## config.mk

```make
export PLATFORM = ihp-sg13g2
export DESIGN_NAME = fifo_wr_packer
export DESIGN_NICKNAME = d
export VERILOG_FILES = /design/src/rtl/fifo_wr_packer.sv
export SDC_FILE = /design/constraint.sdc
export NUM_CORES = 1
export LEC_CHECK = 0
export BUFFER_PORTS_ARGS = -buffer_cell sg13g2_buf_2
export CAP_MARGIN = 20
export CORE_MARGIN = 24
export CORE_UTILIZATION = 50
export CTS_CLUSTER_DIAMETER = 120
export DETAILED_ROUTE_END_ITERATION = 8
export PLACE_DENSITY_LB_ADDON = 0.1
export REMOVE_ABC_BUFFERS = 1
export SLEW_MARGIN = 25
export SYNTH_ARGS = -nofsm -noshare
export SYNTH_HDL_FRONTEND = slang
export SYNTH_SLANG_ARGS = --single-unit
export TNS_END_PERCENT = 5
```

## constraint.sdc

```tcl
create_clock -name clk_i -period 1 [get_ports clk_i]
set_input_delay 0.05 -clock clk_i [delete_from_list [all_inputs] [get_ports clk_i]]
set_output_delay 0.05 -clock clk_i [all_outputs]
set_load 0.01 [all_outputs]
```

## src/rtl/fifo_wr_packer.sv

```systemverilog
// fifo_wr_packer: packs narrow beats into wide lane-masked words for the CDC FIFO write port
module fifo_wr_packer #(
    parameter int InW  = 8,
    parameter int OutW = 32,
    parameter int CntW = $clog2(OutW / InW + 1)
) (
    input  logic                  clk_i,
    input  logic                  rst_ni,
    input  logic                  valid_i,
    output logic                  ready_o,
    input  logic [InW-1:0]        data_i,
    input  logic                  flush_i,
    output logic                  valid_o,
    input  logic                  ready_i,
    output logic [OutW-1:0]       data_o,
    output logic [OutW/InW-1:0]   mask_o,
    output logic                  idle_o
);
    localparam int Ratio = OutW / InW;

    generate
        if (OutW % InW != 0 || Ratio < 2) begin : g_bad_params
            $error("fifo_wr_packer: OutW must be a multiple of InW with OutW/InW >= 2");
        end
    endgenerate

    logic [OutW-1:0]  acc_q, acc_d, out_q, out_d;
    logic [CntW-1:0]  cnt_q, cnt_d;
    logic [Ratio-1:0] mask_q, mask_d;
    logic             flush_pend_q, flush_pend_d, vld_q, vld_d;
    logic             full, out_free, move, take;

    // Next-state: drain accumulator into the output register, then pack the incoming beat
    always_comb begin
        full     = cnt_q == CntW'(Ratio);
        out_free = !vld_q || ready_i;
        move     = (full || flush_pend_q) && out_free;
        ready_o  = rst_ni && ((!full && !flush_pend_q) || move);
        take     = valid_i && ready_o;
        acc_d    = move ? '0 : acc_q;
        cnt_d    = move ? '0 : cnt_q;
        for (int i = 0; i < Ratio; i++) begin
            if (take && cnt_d == CntW'(i)) acc_d[i*InW +: InW] = data_i;
            mask_d[i] = move ? (CntW'(i) < cnt_q) : mask_q[i];
        end
        cnt_d        = cnt_d + CntW'(take);
        flush_pend_d = (flush_pend_q && !move) || (flush_i && cnt_d != '0 && cnt_d != CntW'(Ratio));
        out_d        = move ? acc_q : out_q;
        vld_d        = move || (vld_q && !ready_i);
    end

    // State registers; reset discards any partial or held word
    always_ff @(posedge clk_i) begin
        if (!rst_ni) begin
            acc_q        <= '0;
            cnt_q        <= '0;
            flush_pend_q <= 1'b0;
            out_q        <= '0;
            mask_q       <= '0;
            vld_q        <= 1'b0;
        end else begin
            acc_q        <= acc_d;
            cnt_q        <= cnt_d;
            flush_pend_q <= flush_pend_d;
            out_q        <= out_d;
            mask_q       <= mask_d;
            vld_q        <= vld_d;
        end
    end

    assign valid_o = vld_q;
    assign data_o  = out_q;
    assign mask_o  = mask_q;
    assign idle_o  = cnt_q == '0 && !flush_pend_q && !vld_q;
endmodule

```

## ihp-sg13g2_excerpts/config.mk

```make
# Excerpt of ihp-sg13g2/config.mk
# The design's config.mk overrides what is set with ?=.
export DONT_USE_CELLS += \
sg13g2_lgcp_1 \
sg13g2_sighold \
sg13g2_slgcp_1 \
sg13g2_dfrbp_2
export IO_PLACER_V ?= Metal2
export IO_PLACER_H ?= Metal3
export CORE_MARGIN ?= 17.5
export PLACE_DENSITY ?= 0.65
export MIN_ROUTING_LAYER    ?= Metal2
export MAX_ROUTING_LAYER    ?= Metal5
```

## ihp-sg13g2_excerpts/tech.lef

```lef
# Excerpt of ihp-sg13g2/lef/sg13g2_tech.lef
LAYER Metal2
  TYPE ROUTING ;
  DIRECTION VERTICAL ;
  PITCH 0.48 ;
  WIDTH 0.20 ;
END Metal2
LAYER Metal3
  TYPE ROUTING ;
  DIRECTION HORIZONTAL ;
  PITCH 0.42 ;
  WIDTH 0.20 ;
END Metal3
LAYER Metal4
  TYPE ROUTING ;
  DIRECTION VERTICAL ;
  PITCH 0.48 ;
  WIDTH 0.20 ;
END Metal4
LAYER Metal5
  TYPE ROUTING ;
  DIRECTION HORIZONTAL ;
  PITCH 0.42 ;
  WIDTH 0.20 ;
END Metal5
# Excerpt of ihp-sg13g2/lef/sg13g2_stdcell.lef
SITE CoreSite
  CLASS CORE ;
  SIZE 0.48 BY 3.78 ;
END CoreSite
```

## ihp-sg13g2_excerpts/setRC.tcl

```tcl
# Excerpt of ihp-sg13g2/setRC.tcl
# kohm/um and pF/um, for estimates until the routed wires are extracted.
set_layer_rc -layer Metal2 -resistance 2.53519E-03 -capacitance 1.69121E-04
set_layer_rc -layer Metal3 -resistance 1.54329E-03 -capacitance 1.82832E-04
set_layer_rc -layer Metal4 -resistance 6.31424E-04 -capacitance 1.66454E-04
set_layer_rc -layer Metal5 -resistance 6.84051E-04 -capacitance 8.57431E-05
set_wire_rc -signal -resistance 2.07259E-03 -capacitance 1.73072E-04
set_wire_rc -clock -resistance 2.48603E-03 -capacitance 1.44812E-04
```

## ihp-sg13g2_excerpts/cells.lib

```liberty
/* Excerpt of the cell library that the flow read, with its values unchanged. It holds, for a
   selection of cell families, the type with the most total area after synthesis. It also covers
   part of the worst setup path after synthesis. Some of that path's arcs have their delay table,
   with only the index points near the path's slews and loads. Where several tables fit an arc's
   edges, the slowest sets its delay; tables that set no delay on this path are left out. Everything
   else is left out. */
/* ihp-sg13g2/lib/sg13g2_stdcell_typ_1p20V_25C.lib */
library (sg13g2_stdcell_typ_1p20V_25C) {
  delay_model : table_lookup;
  capacitive_load_unit (1,pf);
  leakage_power_unit : "1pW";
  time_unit : "1ns";
  voltage_unit : "1V";
  nom_temperature : 25;
  nom_voltage : 1.2;
  operating_conditions (sg13g2_stdcell_typ_1p20V_25C) {
    process : 1;
    temperature : 25;
    voltage : 1.2;
  }
  lu_table_template (TIMING_DELAY_7x7ds1) {
    variable_1 : input_net_transition;
    variable_2 : total_output_net_capacitance;
  }
  cell (sg13g2_a21oi_1) {
    area : 9.072;
    cell_leakage_power : 114.477;
    pin (Y) {
      direction : "output";
      function : "!((A1*A2)+B1)";
      max_capacitance : 0.3;
    }
    pin (A1) {
      direction : "input";
      capacitance : 0.00301392;
    }
    pin (A2) {
      direction : "input";
      capacitance : 0.00304949;
    }
    pin (B1) {
      direction : "input";
      capacitance : 0.00287829;
    }
  }
  cell (sg13g2_a221oi_1) {
    area : 14.5152;
    pin (Y) {
      direction : "output";
      function : "!((A1*A2)+(B1*B2)+C1)";
      max_capacitance : 0.3;
      timing () {
        related_pin : "B1";
        timing_sense : negative_unate;
        timing_type : combinational;
        when : "(A1 * !A2 * B2 * !C1)";
        cell_rise (TIMING_DELAY_7x7ds1) {
          index_1 ("0.0186, 0.0966");
          index_2 ("0.001, 0.0234");
          values ( \
            "0.0954356, 0.296232", \
            "0.122105, 0.32595" \
          );
        }
      }
    }
    pin (A1) {
      direction : "input";
      capacitance : 0.00296655;
    }
    pin (A2) {
      direction : "input";
      capacitance : 0.00300247;
    }
    pin (B1) {
      direction : "input";
      capacitance : 0.00292453;
    }
    pin (B2) {
      direction : "input";
      capacitance : 0.00302059;
    }
    pin (C1) {
      direction : "input";
      capacitance : 0.0028559;
    }
  }
  cell (sg13g2_buf_4) {
    area : 14.5152;
    pin (X) {
      direction : "output";
      function : "A";
      max_capacitance : 1.2;
      timing () {
        related_pin : "A";
        timing_sense : positive_unate;
        timing_type : combinational;
        cell_rise (TIMING_DELAY_7x7ds1) {
          index_1 ("0.0186, 0.0966, 0.174");
          index_2 ("0.001, 0.0936");
          values ( \
            "0.0708627, 0.146472", \
            "0.112562, 0.189354", \
            "0.142069, 0.221334" \
          );
        }
      }
    }
    pin (A) {
      direction : "input";
      capacitance : 0.00370215;
    }
  }
  cell (sg13g2_buf_8) {
    area : 23.5872;
    cell_leakage_power : 692.69;
    pin (X) {
      direction : "output";
      function : "A";
      max_capacitance : 2.4;
    }
    pin (A) {
      direction : "input";
      capacitance : 0.00856578;
    }
  }
  cell (sg13g2_dfrbpq_1) {
    area : 48.9888;
    cell_leakage_power : 510.516;
    pin (Q) {
      direction : "output";
      function : "IQ";
      max_capacitance : 0.3;
      timing () {
        related_pin : "CLK";
        timing_sense : non_unate;
        timing_type : rising_edge;
        cell_fall (TIMING_DELAY_7x7ds1) {
          index_1 ("0.0186, 0.0966");
          index_2 ("0.001, 0.0234");
          values ( \
            "0.154285, 0.209118", \
            "0.191894, 0.246853" \
          );
        }
      }
    }
    pin (CLK) {
      direction : "input";
      capacitance : 0.00276968;
    }
    pin (D) {
      direction : "input";
      capacitance : 0.00141962;
    }
    pin (RESET_B) {
      direction : "input";
      capacitance : 0.00508666;
    }
    ff (IQ,IQN) {
      clear : "RESET_B'";
      clocked_on : "CLK";
      next_state : "D";
    }
  }
  cell (sg13g2_nand2_1) {
    area : 7.2576;
    cell_leakage_power : 81.2456;
    pin (Y) {
      direction : "output";
      function : "!(A*B)";
      max_capacitance : 0.3;
    }
    pin (A) {
      direction : "input";
      capacitance : 0.00288593;
    }
    pin (B) {
      direction : "input";
      capacitance : 0.00297812;
    }
  }
  cell (sg13g2_nand2b_1) {
    area : 9.072;
    pin (Y) {
      direction : "output";
      function : "!(!A_N*B)";
      max_capacitance : 0.3;
      timing () {
        related_pin : "A_N";
        timing_sense : positive_unate;
        timing_type : combinational;
        cell_rise (TIMING_DELAY_7x7ds1) {
          index_1 ("0.0186, 0.0966");
          index_2 ("0.001, 0.0234");
          values ( \
            "0.0520899, 0.117563", \
            "0.0854411, 0.151485" \
          );
        }
      }
    }
    pin (A_N) {
      direction : "input";
      capacitance : 0.00224218;
    }
    pin (B) {
      direction : "input";
      capacitance : 0.00302537;
    }
  }
  cell (sg13g2_o21ai_1) {
    area : 9.072;
    cell_leakage_power : 126.64;
    pin (Y) {
      direction : "output";
      function : "!((A1+A2)*B1)";
      max_capacitance : 0.3;
    }
    pin (A1) {
      direction : "input";
      capacitance : 0.00337155;
    }
    pin (A2) {
      direction : "input";
      capacitance : 0.0033406;
    }
    pin (B1) {
      direction : "input";
      capacitance : 0.00320963;
    }
  }
}
```

The excerpt's cells in the synthesized netlist
- instances and area (library cell ; count ; total area (µm²)):
    dfrbpq_1 ; 73 ; 3576.2
    nand2_1 ; 90 ; 653.2
    a21oi_1 ; 46 ; 417.3
    nand2b_1 ; 37 ; 335.7
    o21ai_1 ; 30 ; 272.2
    buf_8 ; 11 ; 259.5
    buf_4 ; 3 ; 43.5
    a221oi_1 ; 2 ; 29.0
    types not in the excerpt (17) ; 61 ; 595.1
    total ; 353 ; 6181.7

Slew, load and delay along the worst setup path after synthesis
OpenSTA, ideal clock, no wires.
- kind: register -> register
- launch clock arrival: 0.0000 ns
- arcs (library cell ; arc ; edge in and out ; input slew (ns) ; fanout ; load capacitance (pF) ; arc delay (ns) ; output arrival (ns)):
    dfrbpq_1 ; CLK->Q ; rise->fall ; 0.0000 ; 1 ; 0.0084 ; 0.1635 ; 0.1635
    buf_8 ; A->X ; fall->fall ; 0.0358 ; 10 ; 0.0282 ; 0.0808 ; 0.2443
    or2_2 ; B->X ; fall->fall ; 0.0267 ; 2 ; 0.0059 ; 0.1262 ; 0.3705
    a221oi_1 ; B1->Y ; fall->rise ; 0.0377 ; 3 ; 0.0136 ; 0.2153 ; 0.5858
    buf_8 ; A->X ; rise->rise ; 0.2369 ; 10 ; 0.0604 ; 0.1575 ; 0.7433
    buf_4 ; A->X ; rise->rise ; 0.0516 ; 10 ; 0.0227 ; 0.1063 ; 0.8496
    nand2b_1 ; A_N->Y ; rise->rise ; 0.0409 ; 1 ; 0.0031 ; 0.0678 ; 0.9174
    a21oi_1 ; A2->Y ; rise->fall ; 0.0332 ; 1 ; 0.0014 ; 0.0510 ; 0.9684
- data arrival time: 0.9684 ns
- data required time: 0.8740 ns
- setup slack: -0.0944 ns

==> summary.md <==
| Metric | Value |
|---|---|
| Status | complete, but fails checks |
| Violated checks | max-fanout violations, negative setup slack |
| CTS Root Cell | buf_4 |
| Global-route wire length before repair | around 19000 µm |
| Hold_ws | around 0.024 ns |
| Initial antenna violation count | 0 |
| Final WS setup | -0.0880 ns |
| Peak supply drop | ~0.013 V |
| CTS tree | done |
| Core ar. | approximately 12000 µm² |
| RSZ-0062 raised after global routing | yes |
| Vias in the first global route | ~3000 |
| Startpoint Class | flip-flop |
| Number of H-tree levels | 4 |
| Die H | 159 µm |
| Placed cell count | 504 |
| Netlist Area Pre-Place | 6180 µm² |
| Pleak | about 270 nW |
| Routed Metal3 length | 5070 µm |
| Unique masters post-synth | 25 |
| Yosys warns | 1 |
| Number of core rows | 28 |
| CP max FO | 5 |
| Worst Skew | 0.00358 ns |
| Synth top area share | between 50 and 60% |
| Layout Utilization | 70.6% |
| Mapped Cells | between 300 and 400 |
| Fraction of layout cells with a size suffix above 1 | between 20% and 30% |
| Kind of critical path | flip-flop to flip-flop |
| Max-fanout violation count | 1 |
| Routed WL | ~11000 µm |
| Synth Register Bits | between 70 and 80 |
| Detailed Routing Iterations Pass 1 | 4 |
| Port Buffers | about 50 |
| Fillcell total | around 560 |
| Area grow syn2layout | 34.1% |
| CTS Buf Count | 17 |
| Fin Setup TNS | -4.25 ns |
| Metal4 routed WL | roughly 190 µm |
| WP data arrival | approximately 1.3 ns |
| Max Slew Vio Count | 0 |
| CP Capture Type | flip-flop |
| Synth area leaders | dfrbpq_1 (58%), nand2_1 (11%), a21oi_1 (6.8%) |
| Initial Utilization | a little over half |
| Clk slew on worst S/H paths | 0.03 ns |
| Syn_area_per_cell | 17.5 µm² |
| Clock buffer depth | 2 |
| Final setup fails | 70 |
| Clk sink count | 73 |
| Final GP Congestion | between 0.4 and 0.5 |
| Ys flop type | dfrbpq_1 |
| Fin nets | approximately 550 |
| PD cells | ~800 nW/µm² |
| Non-Filler Instances | 546 |
| Top cells by count, synth | nand2_1 (90), dfrbpq_1 (73), a21oi_1 (46) |
| DR vias/cell | ~5.1 |
| Hold crit path type | primary input to flip-flop |
| Tapcell Cnt | 0 |
| Average wire per standard cell | 21.1 µm |
| Max Freq | 919 MHz |
| Initial DRC count | 158 |
| Total chip power | around 6.6 mW |
| DRC viols | 0 |
| Req. time, crit path | ~1.2 ns |
| Max transition margin | between 90% and 100% |
| Tmin final | ~1.1 ns |
| Final hold violation count | 0 |
| Most numerous cell in the Yosys netlist | nand2_1 |
| Die extent in x | ~160 µm |
| Period utilization | 109% |
| Max-capacitance violation count | 0 |
| Cell taking the most area after synthesis | dfrbpq_1 |
| Clock Latency Late Sink | ~0.33 ns |
| I/O pins | 52 |
| GR Overflow Total | 0 |
| Slew @ Worst Pin | roughly 0.19 ns |
| Pin count of the biggest net entering global routing | 17 |
| Post-route ant nets | 0 |
| Die area | 25300 µm² |
| All-Layer GR Usage | between 6 and 7% |
| Routed Metal2 length | approximately 6200 µm |
| Sequential-to-total area share from yosys stat | between 50 and 60% |
| Vias post-DR | 2790 |
| # diodes | 0 |
| HPWL after DPL | between 8000 and 9000 µm |
==> per-layer routing <==
| layer | share of wire, % | global-route usage [%] | vias up |
|---|---|---|---|
| Metal2 | 54 | 15.9 | 1227 |
| Metal1 | - | - | 1528 |
| Metal3 | 44 | 10.2 | 35 |
| Metal4 | 1.6 | 0 | 0 |
| Metal5 | 0 | 0 | - |
==> power by group <==
part	internal (mW)	total [mW]	switching, mW
Clock	1.23	2.02	0.795
Sequential	4.05	4.07	0.0260
Combinational	0.276	0.538	0.262
==> per-stage QoR <==
step | cell area [µm²] | setup WS (ns)
final | 8290 | -0.0880
after global routing | 8290 | -0.192
after CTS | 8210 | -0.0978
after detailed placement | 7350 | -0.274
after global placement | 7350 | -0.0503
after floorplan | 6320 | -2.20
==> cells by family (layout without fill, tap and decap cells) <==
family          after synthesis  after routing  share of synthesized area (%)
other cells                   1             73                          0.117
mux                           1              1                          0.323
flops                        73             73                           57.9
compound gates               86             86                           13.3
simple gates                160            160                           21.4
buf+inv                      31            152                           6.78
xor+xnor                      1              1                          0.235
==> critical path: stages, from the launching register on <==
cell	delay, ns
dfrbpq_2	0.19
or2_2	0.13
a221oi_1	0.17
buf_2	0.16
buf_8	0.09
buf_2	0.08
nor3_1	0.04
a21o_1	0.10
==> path summary, 6_finish.rpt <==
| kind | endpoint | cells past startpoint | slack (ns) | start |
|---|---|---|---|---|
| worst max-delay path | acc_q[3] | 7 | -0.09 | cnt_q[0] |
| worst min-delay path | cnt_q[1] | 4 | 0.02 | rst_ni |
| worst max register to register | acc_q[3] | 7 | -0.09 | cnt_q[0] |
| worst min register to register | data_o[14] | 2 | 0.29 | acc_q[14] |
==> cells in the final DEF (no fill, tap or decap) <==
| cell | netlist | routed |
|---|---|---|
| nor4_2 | 2 | 2 |
| nor2b_1 | 1 | 1 |
| a21oi_2 | 0 | 10 |
| nor3_2 | 1 | 3 |
| a21oi_1 | 46 | 36 |
| nand2_2 | 0 | 7 |
| tiehi | 1 | 73 |
| buf_8 | 11 | 33 |
| buf_16 | 0 | 1 |
| nor2_1 | 4 | 3 |
| dlygate4sd3_1 | 0 | 9 |
| nand3_1 | 2 | 2 |
| buf_4 | 3 | 5 |
| nand2_1 | 90 | 83 |
| dfrbpq_2 | 0 | 2 |
| mux2_2 | 1 | 1 |
| a21o_1 | 8 | 8 |
| inv_1 | 6 | 13 |
| buf_2 | 2 | 71 |
| nand4_1 | 1 | 1 |
| nor2_2 | 0 | 1 |
| nor3_1 | 12 | 10 |
| or2_1 | 2 | 2 |
| or2_2 | 5 | 5 |
| dfrbpq_1 | 73 | 71 |
| buf_1 | 9 | 20 |
| a221oi_1 | 2 | 2 |
| nand2b_1 | 37 | 37 |
| xnor2_1 | 1 | 1 |
| and2_1 | 3 | 3 |
| o21ai_1 | 30 | 30 |
==> what timing repair did <==
action                                 in CTS  in global routing
resized for setup                          35                 15
pin swaps                                  29                  4
hold buffers                                9                  0
setup endpoints to repair                  71                 72
setup buffers                               8                  1
endpoints found under the hold margin      33                  0
==> final cells by class <==
class	count	area, µm²	area share (%)
flip-flops and latches	73	3580	43.2
multi-input cells	248	2280	27.5
repair buffers	122	1440	17.4
tie cells	73	530	6.39
clock buffers	17	392	4.73
clock inverters	7	38.1	0.460
inverters	6	32.7	0.394
==> state kept, by name (all words and copies together), names as in the netlist <==
signal        cells
data_o           32
flush_pend_q      1
valid_o           1
cnt_q             3
acc_q            32
mask_o            4
Note: power is estimated with default switching activity, not from simulation.
